<file path="config.mk">
export PLATFORM = asap7
export DESIGN_NAME = ascon_aead_ctrl_flat
export DESIGN_NICKNAME = d
export VERILOG_FILES = /design/src/rtl/ascon_aead_ctrl_pkg.sv /design/src/rtl/ascon_aead_ctrl_if.sv /design/src/rtl/ascon_aead_ctrl_round_counter.sv /design/src/rtl/ascon_aead_ctrl.sv /design/src/flat_wrapper.sv
export SDC_FILE = /design/constraint.sdc
export NUM_CORES = 1
export LEC_CHECK = 0
export ABC_AREA = 1
export BUFFER_PORTS_ARGS = -buffer_cell BUFx4_ASAP7_75t_R
export CORE_AREA = 0.5 0.5 17.9 18.1
export CORNER = BC
export DETAILED_ROUTE_END_ITERATION = 8
export DIE_AREA = 0 0 18.4 18.6
export PLACE_DENSITY = 0.51
export SYNTH_ARGS = -nofsm -noshare
export SYNTH_HDL_FRONTEND = slang
export SYNTH_HIERARCHICAL = 1
export SYNTH_MINIMUM_KEEP_SIZE = 0
export SYNTH_SLANG_ARGS = --single-unit
export TNS_END_PERCENT = 10
</file>
<file path="constraint.sdc">
# times in ps, capacitances in fF
create_clock -name clock_i -period 244 [get_ports clock_i]
set_input_delay 12.2 -clock clock_i [delete_from_list [all_inputs] [get_ports clock_i]]
set_output_delay 12.2 -clock clock_i [all_outputs]
set_load 1 [all_outputs]
</file>
<file path="src/rtl/ascon_aead_ctrl_pkg.sv">
// Shared types and constants for the ASCON-AEAD128 encryptor control FSM.
package ascon_aead_ctrl_pkg;

  localparam int ROUNDS_A_DEFAULT = 12;
  localparam int ROUNDS_B_DEFAULT = 8;

  localparam logic [1:0] XOR_E_NONE     = 2'b00;
  localparam logic [1:0] XOR_E_KEY      = 2'b01;
  localparam logic [1:0] XOR_E_DSEP     = 2'b10;
  localparam logic [1:0] XOR_E_KEY_DSEP = 2'b11;

  typedef enum logic [2:0] {
    ST_IDLE,
    ST_INIT,
    ST_AD_WAIT,
    ST_AD_PERM,
    ST_PT_WAIT,
    ST_PT_PERM,
    ST_FINAL,
    ST_DONE
  } ctrl_state_t;

  // Reduced-round permutations run the tail of the 12-entry constant table.
  function automatic logic [3:0] round_index(input int rounds, input logic [3:0] count);
    return 4'(12 - rounds) + count;
  endfunction

endpackage

</file>
<file path="src/rtl/ascon_aead_ctrl_if.sv">
// Host block stream: padded AD/PT blocks in, ciphertext blocks out.
interface ascon_aead_ctrl_if;
  logic [127:0] block_i;
  logic         block_valid_i;
  logic         block_last_i;
  logic         block_ready_o;
  logic [127:0] cipher_o;
  logic         cipher_valid_o;

  modport master (
    output block_i, block_valid_i, block_last_i,
    input  block_ready_o, cipher_o, cipher_valid_o
  );

  modport slave (
    input  block_i, block_valid_i, block_last_i,
    output block_ready_o, cipher_o, cipher_valid_o
  );
endinterface

</file>
<file path="src/rtl/ascon_aead_ctrl_round_counter.sv">
// 4-bit round counter; terminal count selects between the p^a and p^b limits.
module ascon_aead_ctrl_round_counter #(
  parameter int LIMIT_A = 11,
  parameter int LIMIT_B = 7
) (
  input  logic       clock_i,
  input  logic       resetb_i,
  input  logic       clear,
  input  logic       enable,
  input  logic       sel_b,
  output logic [3:0] count,
  output logic       tc
);

  // NOTE: sequential state uses non-blocking assignments so every flop samples pre-edge values.
  always_ff @(posedge clock_i) begin
    if (!resetb_i || clear) begin
      count <= '0;
    end else if (enable && count != 4'(LIMIT_A)) begin
      count <= count + 4'd1;
    end
  end

  assign tc = (count == (sel_b ? 4'(LIMIT_B) : 4'(LIMIT_A)));

endmodule

</file>
<file path="src/rtl/ascon_aead_ctrl.sv">
// ASCON-AEAD128 encryptor control FSM: sequences init, AD/PT absorption and finalization.
// Optional tag comparator is built when ASCON_TAG_CHECK_EN is defined.
module ascon_aead_ctrl
  import ascon_aead_ctrl_pkg::*;
#(
  parameter int ROUNDS_A = ROUNDS_A_DEFAULT,
  parameter int ROUNDS_B = ROUNDS_B_DEFAULT
) (
  input  logic                 clock_i,
  input  logic                 resetb_i,
  input  logic                 start_i,
  input  logic                 has_ad_i,
  ascon_aead_ctrl_if.slave     blk,
  input  logic [127:0]         state_rate_i,
  output logic                 init_o,
  output logic [3:0]           round_o,
  output logic                 enable_state_o,
  output logic                 enable_xor_b_o,
  output logic                 xor_b_final_o,
  output logic [127:0]         data_xor_b_o,
  output logic [1:0]           enable_xor_e_o,
  output logic                 tag_valid_o,
  output logic                 busy_o
`ifdef ASCON_TAG_CHECK_EN
  ,
  input  logic [127:0]         tag_ref_i,
  input  logic [127:0]         state_tag_i,
  output logic                 tag_ok_o
`endif
);

  ctrl_state_t state;
  logic        has_ad_q;
  logic        last_q;
  logic [3:0]  count;
  logic        tc;
  logic        xfer;
  logic        cnt_clear;
  logic        cnt_enable;
  logic        cnt_sel_b;

  assign xfer         = blk.block_valid_i && blk.block_ready_o;
  assign data_xor_b_o = blk.block_i;
  assign blk.cipher_o = blk.block_i ^ state_rate_i;

  ascon_aead_ctrl_round_counter #(
    .LIMIT_A (ROUNDS_A - 1),
    .LIMIT_B (ROUNDS_B - 1)
  ) u_round_counter (
    .clock_i  (clock_i),
    .resetb_i (resetb_i),
    .clear    (cnt_clear),
    .enable   (cnt_enable),
    .sel_b    (cnt_sel_b),
    .count    (count),
    .tc       (tc)
  );

  // NOTE: every always_comb output gets a default first so no path infers a latch.
  always_comb begin
    cnt_clear  = 1'b0;
    cnt_enable = 1'b0;
    cnt_sel_b  = 1'b0;
    case (state)
      ST_INIT, ST_FINAL: begin
        cnt_enable = 1'b1;
        cnt_clear  = tc;
      end
      ST_AD_PERM, ST_PT_PERM: begin
        cnt_sel_b  = 1'b1;
        cnt_enable = 1'b1;
        cnt_clear  = tc;
      end
      ST_AD_WAIT, ST_PT_WAIT: cnt_enable = xfer;
      default:                cnt_clear  = 1'b1;
    endcase
  end

  always_ff @(posedge clock_i) begin
    if (!resetb_i) begin
      state    <= ST_IDLE;
      has_ad_q <= 1'b0;
      last_q   <= 1'b0;
    end else begin
      case (state)
        ST_IDLE: if (start_i) begin
          state    <= ST_INIT;
          has_ad_q <= has_ad_i;
        end
        ST_INIT:    if (tc) state <= has_ad_q ? ST_AD_WAIT : ST_PT_WAIT;
        ST_AD_WAIT: if (xfer) begin
          state  <= ST_AD_PERM;
          last_q <= blk.block_last_i;
        end
        ST_PT_WAIT: if (xfer) begin
          state  <= blk.block_last_i ? ST_FINAL : ST_PT_PERM;
          last_q <= blk.block_last_i;
        end
        ST_AD_PERM: if (tc) state <= last_q ? ST_PT_WAIT : ST_AD_WAIT;
        ST_PT_PERM: if (tc) state <= ST_PT_WAIT;
        ST_FINAL:   if (tc) state <= ST_DONE;
        ST_DONE:    state <= ST_IDLE;
        default:    state <= ST_IDLE;
      endcase
    end
  end

  // Controls are forced low while reset is asserted, not only after the reset edge.
  always_comb begin
    init_o             = 1'b0;
    round_o            = '0;
    enable_state_o     = 1'b0;
    enable_xor_b_o     = 1'b0;
    xor_b_final_o      = 1'b0;
    enable_xor_e_o     = XOR_E_NONE;
    tag_valid_o        = 1'b0;
    busy_o             = 1'b0;
    blk.block_ready_o  = 1'b0;
    blk.cipher_valid_o = 1'b0;
    if (resetb_i) begin
      busy_o = (state != ST_IDLE);
      case (state)
        ST_INIT: begin
          enable_state_o = 1'b1;
          init_o         = (count == 4'd0);
          round_o        = round_index(ROUNDS_A, count);
          if (tc) enable_xor_e_o = has_ad_q ? XOR_E_KEY : XOR_E_KEY_DSEP;
        end
        ST_AD_WAIT, ST_PT_WAIT: begin
          blk.block_ready_o = 1'b1;
          round_o           = round_index(ROUNDS_B, count);
          if (blk.block_valid_i) begin
            enable_state_o = 1'b1;
            enable_xor_b_o = 1'b1;
            if (state == ST_PT_WAIT) begin
              blk.cipher_valid_o = 1'b1;
              // The last PT absorb doubles as round 0 of finalization.
              if (blk.block_last_i) begin
                xor_b_final_o = 1'b1;
                round_o       = round_index(ROUNDS_A, count);
              end
            end
          end
        end
        ST_AD_PERM: begin
          enable_state_o = 1'b1;
          round_o        = round_index(ROUNDS_B, count);
          if (tc && last_q) enable_xor_e_o = XOR_E_DSEP;
        end
        ST_PT_PERM: begin
          enable_state_o = 1'b1;
          round_o        = round_index(ROUNDS_B, count);
        end
        ST_FINAL: begin
          enable_state_o = 1'b1;
          round_o        = round_index(ROUNDS_A, count);
          if (tc) enable_xor_e_o = XOR_E_KEY;
        end
        ST_DONE: tag_valid_o = 1'b1;
        default: ;
      endcase
    end
  end

`ifdef ASCON_TAG_CHECK_EN
  always_ff @(posedge clock_i) begin
    if (!resetb_i) begin
      tag_ok_o <= 1'b0;
    end else if (state == ST_IDLE && start_i) begin
      tag_ok_o <= 1'b0;
    end else if (state == ST_DONE) begin
      tag_ok_o <= (state_tag_i == tag_ref_i);
    end
  end
`endif

endmodule

</file>
<file path="src/flat_wrapper.sv">
// flat-port wrapper written by rule: the top's interface ports become plain ports
module ascon_aead_ctrl_flat import ascon_aead_ctrl_pkg::*;
#(
  parameter int ROUNDS_A = ROUNDS_A_DEFAULT,
  parameter int ROUNDS_B = ROUNDS_B_DEFAULT
)
  (clock_i, resetb_i, start_i, has_ad_i, state_rate_i, init_o, round_o, enable_state_o, enable_xor_b_o, xor_b_final_o, data_xor_b_o, enable_xor_e_o, tag_valid_o, busy_o, blk_block_i, blk_block_valid_i, blk_block_last_i, blk_block_ready_o, blk_cipher_o, blk_cipher_valid_o);
  ascon_aead_ctrl_if blk_i ();
  input  logic clock_i;
  input  logic resetb_i;
  input  logic start_i;
  input  logic has_ad_i;
  input  logic [127:0] state_rate_i;
  output logic init_o;
  output logic [3:0] round_o;
  output logic enable_state_o;
  output logic enable_xor_b_o;
  output logic xor_b_final_o;
  output logic [127:0] data_xor_b_o;
  output logic [1:0] enable_xor_e_o;
  output logic tag_valid_o;
  output logic busy_o;
  input wire logic [$bits(blk_i.block_i)-1:0] blk_block_i;
  input wire logic [$bits(blk_i.block_valid_i)-1:0] blk_block_valid_i;
  input wire logic [$bits(blk_i.block_last_i)-1:0] blk_block_last_i;
  output wire logic [$bits(blk_i.block_ready_o)-1:0] blk_block_ready_o;
  output wire logic [$bits(blk_i.cipher_o)-1:0] blk_cipher_o;
  output wire logic [$bits(blk_i.cipher_valid_o)-1:0] blk_cipher_valid_o;
  assign blk_i.block_i = blk_block_i;
  assign blk_i.block_valid_i = blk_block_valid_i;
  assign blk_i.block_last_i = blk_block_last_i;
  assign blk_block_ready_o = blk_i.block_ready_o;
  assign blk_cipher_o = blk_i.cipher_o;
  assign blk_cipher_valid_o = blk_i.cipher_valid_o;
  ascon_aead_ctrl #(.ROUNDS_A(ROUNDS_A), .ROUNDS_B(ROUNDS_B)) u_core (.clock_i(clock_i), .resetb_i(resetb_i), .start_i(start_i), .has_ad_i(has_ad_i), .blk(blk_i), .state_rate_i(state_rate_i), .init_o(init_o), .round_o(round_o), .enable_state_o(enable_state_o), .enable_xor_b_o(enable_xor_b_o), .xor_b_final_o(xor_b_final_o), .data_xor_b_o(data_xor_b_o), .enable_xor_e_o(enable_xor_e_o), .tag_valid_o(tag_valid_o), .busy_o(busy_o));
endmodule
</file>
==> results of run 1 <==
## registers in the layout (all words and copies together), names as in the netlist
register	count
u_core/state	3
u_core/has_ad_q	1
u_core/u_round_counter/count	4
u_core/last_q	1
## area by class of cell
cell class                      instances  area [sq um]
Inverter                               22          1.22
Timing Repair Buffer                  537          54.7
Tap cell                              130          3.79
Multi-Input combinational cell        228          32.3
Clock buffer                            4         0.379
Fill cell                            1350           209
Sequential cell                         9          2.64
## per-layer routing
layer | vias to the layer above | wire length, um | global-route usage | share of wire
M1 | 1881 | - | - | -
M2 | 2176 | 560 | 0.110 | 0.32
M3 | 622 | 718 | 0.108 | 0.41
M4 | 266 | 306 | 0.0453 | 0.17
M5 | 0 | 181 | 0.0295 | 0.10
M6 | 0 | 0 | 0 | 0
M7 | - | 0 | 0 | 0
## cells in the final DEF (no fill, tap or decap), drive strengths merged, types with 6 or more instances in the layout
cell type | netlist | final
AND2 | 6 | 6
AND3 | 6 | 6
AOI21 | 6 | 6
BUF | 132 | 541
DFFHQN | 9 | 9
INV | 22 | 22
NAND2 | 20 | 20
NAND3 | 6 | 6
NOR2 | 28 | 28
OA21 | 6 | 6
OAI21 | 13 | 13
XOR2 | 128 | 128
## power by group through the flow
stage | Combinational (mW) | Sequential (mW) | Clock, mW
final | 0.968 | 0.0983 | 0.0561
after global routing | 1.00 | 0.0992 | 0.0589
after CTS | 0.976 | 0.0984 | 0.0570
after detailed placement | 0.974 | 0.100 | 0
after global placement | 0.976 | 0.100 | 0
after floorplan | 0.576 | 0.0997 | 0
## cell families (layout without fill, tap and decap cells)
kind of cell / count (synthesis) / after routing / synth area share
buffers and inverters: 154 / 563 / 0.247
XOR/XNOR: 130 / 130 / 0.450
AND/OR/NAND/NOR: 70 / 70 / 0.179
AO/OA/AOI/OAI: 28 / 28 / 0.0674
flip-flops: 9 / 9 / 0.0567
## worst max path at each step
stage                                       startpoint                                      endpoint  slack [ps]  depth (start not counted)
after global placement    u_core/state[1]$_SDFFE_PN0P_  u_core/u_round_counter/count[3]$_SDFFE_PP0P_          19                         11
after detailed placement  u_core/state[1]$_SDFFE_PN0P_  u_core/u_round_counter/count[3]$_SDFFE_PP0P_          17                         11
after CTS                 u_core/state[0]$_SDFFE_PN0P_                                    round_o[2]           9                          8
after floorplan           u_core/state[2]$_SDFFE_PN0P_  u_core/u_round_counter/count[3]$_SDFFE_PP0P_         0.7                         12
final                     u_core/state[0]$_SDFFE_PN0P_                                    round_o[2]          10                          8
after global routing      u_core/state[0]$_SDFFE_PN0P_                                    round_o[2]           3                          8
## per-stage QoR
step / area, sq um / std cells
after floorplan: 46.3 / 391
after global placement: 94.6 / 926
after detailed placement: 94.6 / 926
after CTS: 95.0 / 930
after global routing: 95.0 / 930
final: 95.0 / 930
## worst reg2reg max path, stage by stage (launching register included)
cell	delay, ps
DFFHQNx1	47
NAND2x2	21
NOR2x2	13
AO21x1	21
AND3x1	14
OA21x2	19
INVx1	9
OAI21x1	10
AND2x2	18
NOR2x1	19
OAI21x1	14
AOI21x1	10
==> impl_metrics.toml, run 1 <==
[pwr]
pwr-share-seq = 0.088
internal_power_mw = 0.704
ir_worst_vdd_uv = 2980
switchingPower_mw = 0.419
switching_share = 0.373
powerDensity_nw_per_um2 = 11800
pwr-share-clk = 0.050
p_comb_frac = 0.862
power.total_mw = 1.12
p_leak_nw = 72.4

[final_layout]
final_layout_size_suffix_gt1_frac = 0.893
syn_to_final_growth_pct = 105
num-nets-final = 1063
num_antenna_cells = 0
utilization = 0.312

[sta]
whs_ps = 2.95
slew_violations = 0
grt_setup_unrepaired = "false"
setup_tns_ps = 0
maxSlewHeadroom = 0.817
hold_viol = 0
fmax_mhz = 4270
fin_ws_ps = 10.1
fin_crit_ps = 234
min_period_over_period = 0.959
worst_pin_slew_ps = 58.6
final-setup-viol-count = 0
clock-skew-final_ps = 0.918

[place]
io_buffers = 531
detailed_place_hpwl_um = 1700
gp_congestion = 0.624
pre_cts_ws_ps = 17.0

[clocking]
insertion_delay_ps = 35
clockRootBuffer = "BUFx4"
cts_tree = "built"
cts_setup_buffers = 0
h-tree-depth = 1
path_clk_slew_ps = 11
numCtsBuffers = 3
post_cts_resized = 0
clock-sinks = 9
cts-hold-fix-buffers = 0
clk_path_buf_depth = 2

[critical_path]
crit-reg2reg-launch = "u_core/state[1]$_SDFFE_PN0P_"
crit_path_start_kind = "flip-flop"
reg2reg_depth = 11
path_cells = "BUFx3 > INVx2 > NOR2x1 > NAND2x1 > OA21x2 > NOR2x1 > NOR2x1 > BUFx4"
cp_data_required_time_ps = 232
reg2reg_to = "u_core/u_round_counter/count[1]$_SDFFE_PP0P_"
cp_top_family = "buffers and inverters"
rrSetupSlack_ps = 22
critPathBufInv = 3
path_class = "reg2out"
cp.arrival_ps = 222
critPathMaxFanout = 8
max_stage_delay_ps = 47
cp-end-kind = "output pin"
slowest_stage = "DFFHQNx1"
cp_common_cell = "NOR2x1"

[yosys]
synth_top_cell_by_area = "XOR2x2"
ys_ff_latch = 9
ys_seq_area_frac = 0.0567
syn_area_sq_um = 46.3
ys.flop_type = "DFFHQNx1"
yosys_warnings = 34
synth_common_cells = "BUFx2, XOR2x2, NOR2x1, INVx1, OAI21x1"
synth.net_count = 653
synth_top_area_share = 0.443
synth.area.top_cells = "XOR2x2, BUFx2, DFFHQNx1"
synth_cell_types = 28
synthCells = 391
postSynthAreaPerCell_sq_um = 0.118
synth_async_sr_flop_share = 0

[floorplanning]
io_pins = 532
die_height_um = 18.6
coreArea_sq_um = 304
row_count = 65
fp.dieW_um = 18.4
initial_core_util = 0.152
die_area_sq_um = 342

[route]
drc = 0
via_per_inst = 5.32
drt-pass1-iter-count = 2
wl_um = 1770
ant_nets = 0
wire_per_inst_um = 1.90
vias = 4945
drtIter0Drc = 43

[flow_run]
cap_violations = 0

[global_route]
grt_usage = 0.0593
grt_pass1_vias = 5254
grt_overflow = 0
grt_pass1_wl_um = 2590
grt_max_degree = 12

[hold_path]
hp-class = "in2reg"
hold_depth = 2
min_to = "u_core/has_ad_q$_SDFFE_PN0P_"
min_from = "has_ad_i"

[run_status]
outcome = "finished clean"
No activity file was read; power rests on OpenSTA's default activity.
==> inputs of run 2 (changes only) <==
Settings changed: REMOVE_ABC_BUFFERS set to 1.
==> run 2 against run 1 <==
Against the previous run:
- global-route usage fell by 0.20 points
- via count barely moved
- count of clock-buffer cells in the layout did not move
- hold slack got worse by 0.18 ps
- die area did not move
- combinational power barely moved
- wire length fell by 3.6%
- final area barely moved
- sequential power fell by 0.6%
- clock power fell by 2%
- final cell count did not move
==> impl_metrics.toml, run 2 (synthesis results as in run 1) <==
[global_route]
grt_pass1_vias = 5171
grt_usage = 0.0573
grt_overflow = 0
grt_max_degree = 12
grt_pass1_wl_um = 2530

[critical_path]
crit_path_start_kind = "flip-flop"
cp_data_required_time_ps = 232
crit-reg2reg-launch = "u_core/state[1]$_SDFFE_PN0P_"
critPathBufInv = 3
cp_common_cell = "NOR2x1"
cp_top_family = "buffers and inverters"
cp-end-kind = "output pin"
path_cells = "BUFx3 > INVx2 > NOR2x1 > NAND2x1 > OA21x2 > NOR2x1 > NOR2x1 > BUFx4"
path_class = "reg2out"
slowest_stage = "DFFHQNx1"
cp.arrival_ps = 223
max_stage_delay_ps = 47
critPathMaxFanout = 8
cp-startpoint = "u_core/state[0]$_SDFFE_PN0P_"

[floorplanning]
coreArea_sq_um = 304
die_height_um = 18.6
die_area_sq_um = 342
row_count = 65
io_pins = 532
fp.dieW_um = 18.4
initial_core_util = 0.152

[pwr]
powerDensity_nw_per_um2 = 11800
ir_worst_vdd_uv = 3030
p_leak_nw = 72.3
power.total_mw = 1.12

[place]
placedInstanceArea_sq_um = 94.6
gp_congestion = 0.600
detailed_place_hpwl_um = 1630
dp_cells = 926
io_buffers = 531
pre_cts_ws_ps = 17.2

[route]
ant_nets = 0
drc = 0
wire_per_inst_um = 1.83
wl_m3_um = 650
wl_um = 1700
vias = 4946
dr_wl_m4_um = 319
via_per_inst = 5.32
drt-pass1-iter-count = 2
m2Wirelength_um = 542
drtIter0Drc = 21

[sta]
clock-skew-final_ps = 0.940
fin_ws_ps = 8.57
final-setup-viol-count = 0
fmax_mhz = 4250
fin_crit_ps = 235
grt_setup_unrepaired = "false"
min_period_over_period = 0.965
worst_pin_slew_ps = 59.3
hold_viol = 0
maxSlewHeadroom = 0.815
slew_violations = 0

[final_layout]
syn_to_final_growth_pct = 105
largest_reg_flops = 4
largest-register = "u_core/u_round_counter/count"
top_regs = "u_core/u_round_counter/count: 4 flops, u_core/state: 3 flops"
num-nets-final = 1063
instances_no_fill = 930
final_layout_size_suffix_gt1_frac = 0.891
final_common_cell = "BUFx4"
final_cell_mix = "BUFx4, XOR2x2, NOR2x1, INVx1, OAI21x1"
num_antenna_cells = 0
utilization = 0.312
post-route-cell-area_sq_um = 95.0

[clocking]
numCtsBuffers = 3
insertion_delay_ps = 35
cts_setup_buffers = 0
h-tree-depth = 1
path_clk_slew_ps = 11
clock-sinks = 9
cts_tree = "built"
clockRootBuffer = "BUFx4"
cts-hold-fix-buffers = 0
clk_path_buf_depth = 2
post_cts_resized = 0

[hold_path]
min_from = "has_ad_i"
hp-class = "in2reg"

[flow_run]
cap_violations = 0

[run_status]
outcome = "finished clean"
## run 2: changes by cell type in the layout (fill, tap and decap cells not counted)
cell      previous run  this run
DFFHQNx1             8         9
DFFHQNx2             1         0
## run 2: path summary, 6_finish.rpt
check / slack [ps] / to / depth (start not counted)
hold / removal: 3 / u_core/has_ad_q$_SDFFE_PN0P_ / 2
setup reg to reg: 23 / u_core/u_round_counter/count[1]$_SDFFE_PP0P_ / 11
hold reg to reg: 54 / u_core/last_q$_SDFFE_PN0P_ / 2
setup / recovery: 9 / round_o[2] / 8
## run 2: cell type report
type / count / area [sq um]
well taps: 130 / 3.79
inverters: 22 / 1.22
repair buffers: 537 / 54.7
clock buffers: 4 / 0.379
multi-input cells: 228 / 32.3
fillers: 1336 / 209
flip-flops and latches: 9 / 2.62
## run 2: through the flow
stage          hold slack [ps]  TNS [ps]
6_report                  2.77         0
3_3_place_gp              40.6         0
2_1_floorplan             11.6      -247
4_1_cts                   2.49         0
5_1_grt                   2.25         0
3_5_place_dp              41.0         0
## run 2: worst reg2reg max path, stage delays in order (launching register included)
cell and delay, ps:
DFFHQNx1 47, NAND2x2 20, NOR2x2 13, AO21x1 21, AND3x1 14, OA21x2 19, INVx1 9, OAI21x1 10
AND2x2 17, NOR2x1 18, OAI21x1 14, AOI21x1 10
## run 2: report_power, final
group          total (mW)  switching (mW)  leakage [nW]  internal [mW]
registers          0.0977          0.0183          1.47         0.0794
logic               0.971           0.381          70.6          0.589
clock network      0.0552          0.0208         0.272         0.0345
total                1.12           0.420          72.3          0.703
## run 2: layer usage
layer,GRT usage,share of wire
M7,0,0
M6,0,0
M5,0.0295,0.11
M4,0.0492,0.19
M3,0.0980,0.38
M2,0.109,0.32
==> inputs of run 3 (changes only) <==
Settings changed: CORE_AREA 0.5 0.5 17.9 18.1 to 0.5 0.5 17.5 17.7, DIE_AREA 0 0 18.4 18.6 to 0 0 18 18.2, PLACE_DENSITY 0.51 to unset, PLACE_DENSITY_LB_ADDON set to 0.1.
Clock period 244 ps to 240 ps, I/O delays scaled along.
==> run 3 against run 2 <==
Against the previous run:
- clock skew is 0.62 ps higher
- final area hardly changed
- critical path depth stayed put
- combinational power rose by 1%
==> impl_metrics.toml, run 3 (synthesis results as in run 1) <==
[run_status]
outcome = "finished clean"

[clocking]
cts_tree = "built"
cts_setup_buffers = 0
h-tree-depth = 1
numCtsBuffers = 3
path_clk_slew_ps = 11
cts-hold-fix-buffers = 0
insertion_delay_ps = 36
clock-sinks = 9
clk_path_buf_depth = 2
post_cts_resized = 0
clockRootBuffer = "BUFx4"

[pwr]
p_leak_nw = 72.4
ir_worst_vdd_uv = 3820
powerDensity_nw_per_um2 = 12000

[sta]
setup_tns_ps = 0
final-setup-viol-count = 0
fmax_mhz = 4330
hold_viol = 0
fin_crit_ps = 231
grt_setup_unrepaired = "false"
worst_pin_slew_ps = 59.7
clock-skew-final_ps = 1.56
maxSlewHeadroom = 0.813
slew_violations = 0
min_period_over_period = 0.961
whs_ps = 1.91

[floorplanning]
coreArea_sq_um = 288
die_height_um = 18.2
io_pins = 532
row_count = 63
initial_core_util = 0.161
fp.dieW_um = 18
die_area_sq_um = 328

[final_layout]
final_cell_mix = "BUFx4, XOR2x2, NOR2x1, INVx1, OAI21x1"
top_regs = "u_core/u_round_counter/count: 4 flops, u_core/state: 3 flops"
multi_input_area_sq_um = 32.3
largest_reg_flops = 4
post-route-cell-area_sq_um = 95.0
final_layout_size_suffix_gt1_frac = 0.893
syn_to_final_growth_pct = 105
fill_cells = 1330
regArea_sq_um = 2.64
num_antenna_cells = 0
num-nets-final = 1063
largest-register = "u_core/u_round_counter/count"
instances_no_fill = 926
final_common_cell = "BUFx4"

[route]
drtIter0Drc = 25
m2Wirelength_um = 413
ant_nets = 0
drc = 0
via_per_inst = 5.25
wl_m3_um = 649
drt-pass1-iter-count = 2
wl_um = 1550
vias = 4865
wire_per_inst_um = 1.67
dr_wl_m4_um = 276

[hold_path]
hp-class = "in2reg"
min_from = "has_ad_i"

[critical_path]
rrSetupSlack_ps = 16
path_class = "reg2out"
reg2reg_depth = 12
reg2reg_to = "u_core/u_round_counter/count[1]$_SDFFE_PP0P_"
critPathMaxFanout = 11
path_cells = "BUFx4f > NAND2x2 > NOR2x2 > NOR2x2 > AND3x1 > OAI21x1 > NOR2x1 > BUFx4"
cp_common_cell = "NOR2x2"
cp.arrival_ps = 219
cp-end-kind = "output pin"
crit_path_start_kind = "flip-flop"
cp_data_required_time_ps = 228
max_stage_delay_ps = 46
cp-startpoint = "u_core/state[2]$_SDFFE_PN0P_"
crit-reg2reg-launch = "u_core/state[2]$_SDFFE_PN0P_"
endpoint = "round_o[3]"
slowest_stage = "DFFHQNx1"

[flow_run]
cap_violations = 0

[place]
dp_cells = 922
detailed_place_hpwl_um = 1520
placedInstanceArea_sq_um = 94.5
gp_congestion = 0.566
io_buffers = 531

[global_route]
grt_use_m3 = 0.103
grtUsagem4 = 0.0457
grt_max_degree = 12
m2_usage = 0.0822
grt_most_used_layer = "M3"
grt_usage = 0.0534
grt_pass1_vias = 5270
grt_pass1_wl_um = 2300
grt_overflow = 0
[run 3: layer usage]
| metal | share of wire | up-vias |
|---|---|---|
| M1 | - | 1882 |
| M3 | 0.42 | 634 |
| M4 | 0.18 | 284 |
| M5 | 0.13 | 0 |
| M6 | 0 | 0 |
| M2 | 0.27 | 2065 |
| M7 | 0 | - |
[run 3: how the worst min path moves through the flow]
stage | to | slack [ps] | cells after the start
global placement | u_core/has_ad_q$_SDFFE_PN0P_ | 40 | 2
global route | u_core/has_ad_q$_SDFFE_PN0P_ | 1 | 2
detailed placement | u_core/has_ad_q$_SDFFE_PN0P_ | 40 | 2
floorplan | u_core/state[0]$_SDFFE_PN0P_ | 11 | 2
finish | u_core/has_ad_q$_SDFFE_PN0P_ | 2 | 2
CTS | u_core/has_ad_q$_SDFFE_PN0P_ | 1 | 2
[run 3: per-stage QoR]
step | power, mW | utilization | worst slack (ps)
finish | 1.14 | 0.329 | 9.27
global placement | 1.09 | 0.328 | 13.8
global route | 1.18 | 0.329 | 0.0111
detailed placement | 1.09 | 0.328 | 12.5
CTS | 1.15 | 0.329 | 5.04
floorplan | 0.600 | - | -51.9
[run 3: worst max-delay path, delay by kind of cell, from the launching register on]
kind	cells	cell delay, ps
buffers and inverters	2	45
AO/OA/AOI/OAI	1	10
AND/OR/NAND/NOR	5	76
flip-flops	1	46
[run 3: layout make-up]
type | instances | share of cell area
multi-input combinational | 228 | 0.340
clock buffer | 4 | 0.00399
inverter | 22 | 0.0129
sequential | 9 | 0.0278
tap | 126 | 0.0387
timing repair buffer | 537 | 0.577
[run 3: report_power, final]
group	switching [mW]	internal, mW	leakage, nW
clock network	0.0212	0.0351	0.272
registers	0.0185	0.0816	1.51
logic	0.382	0.601	70.7
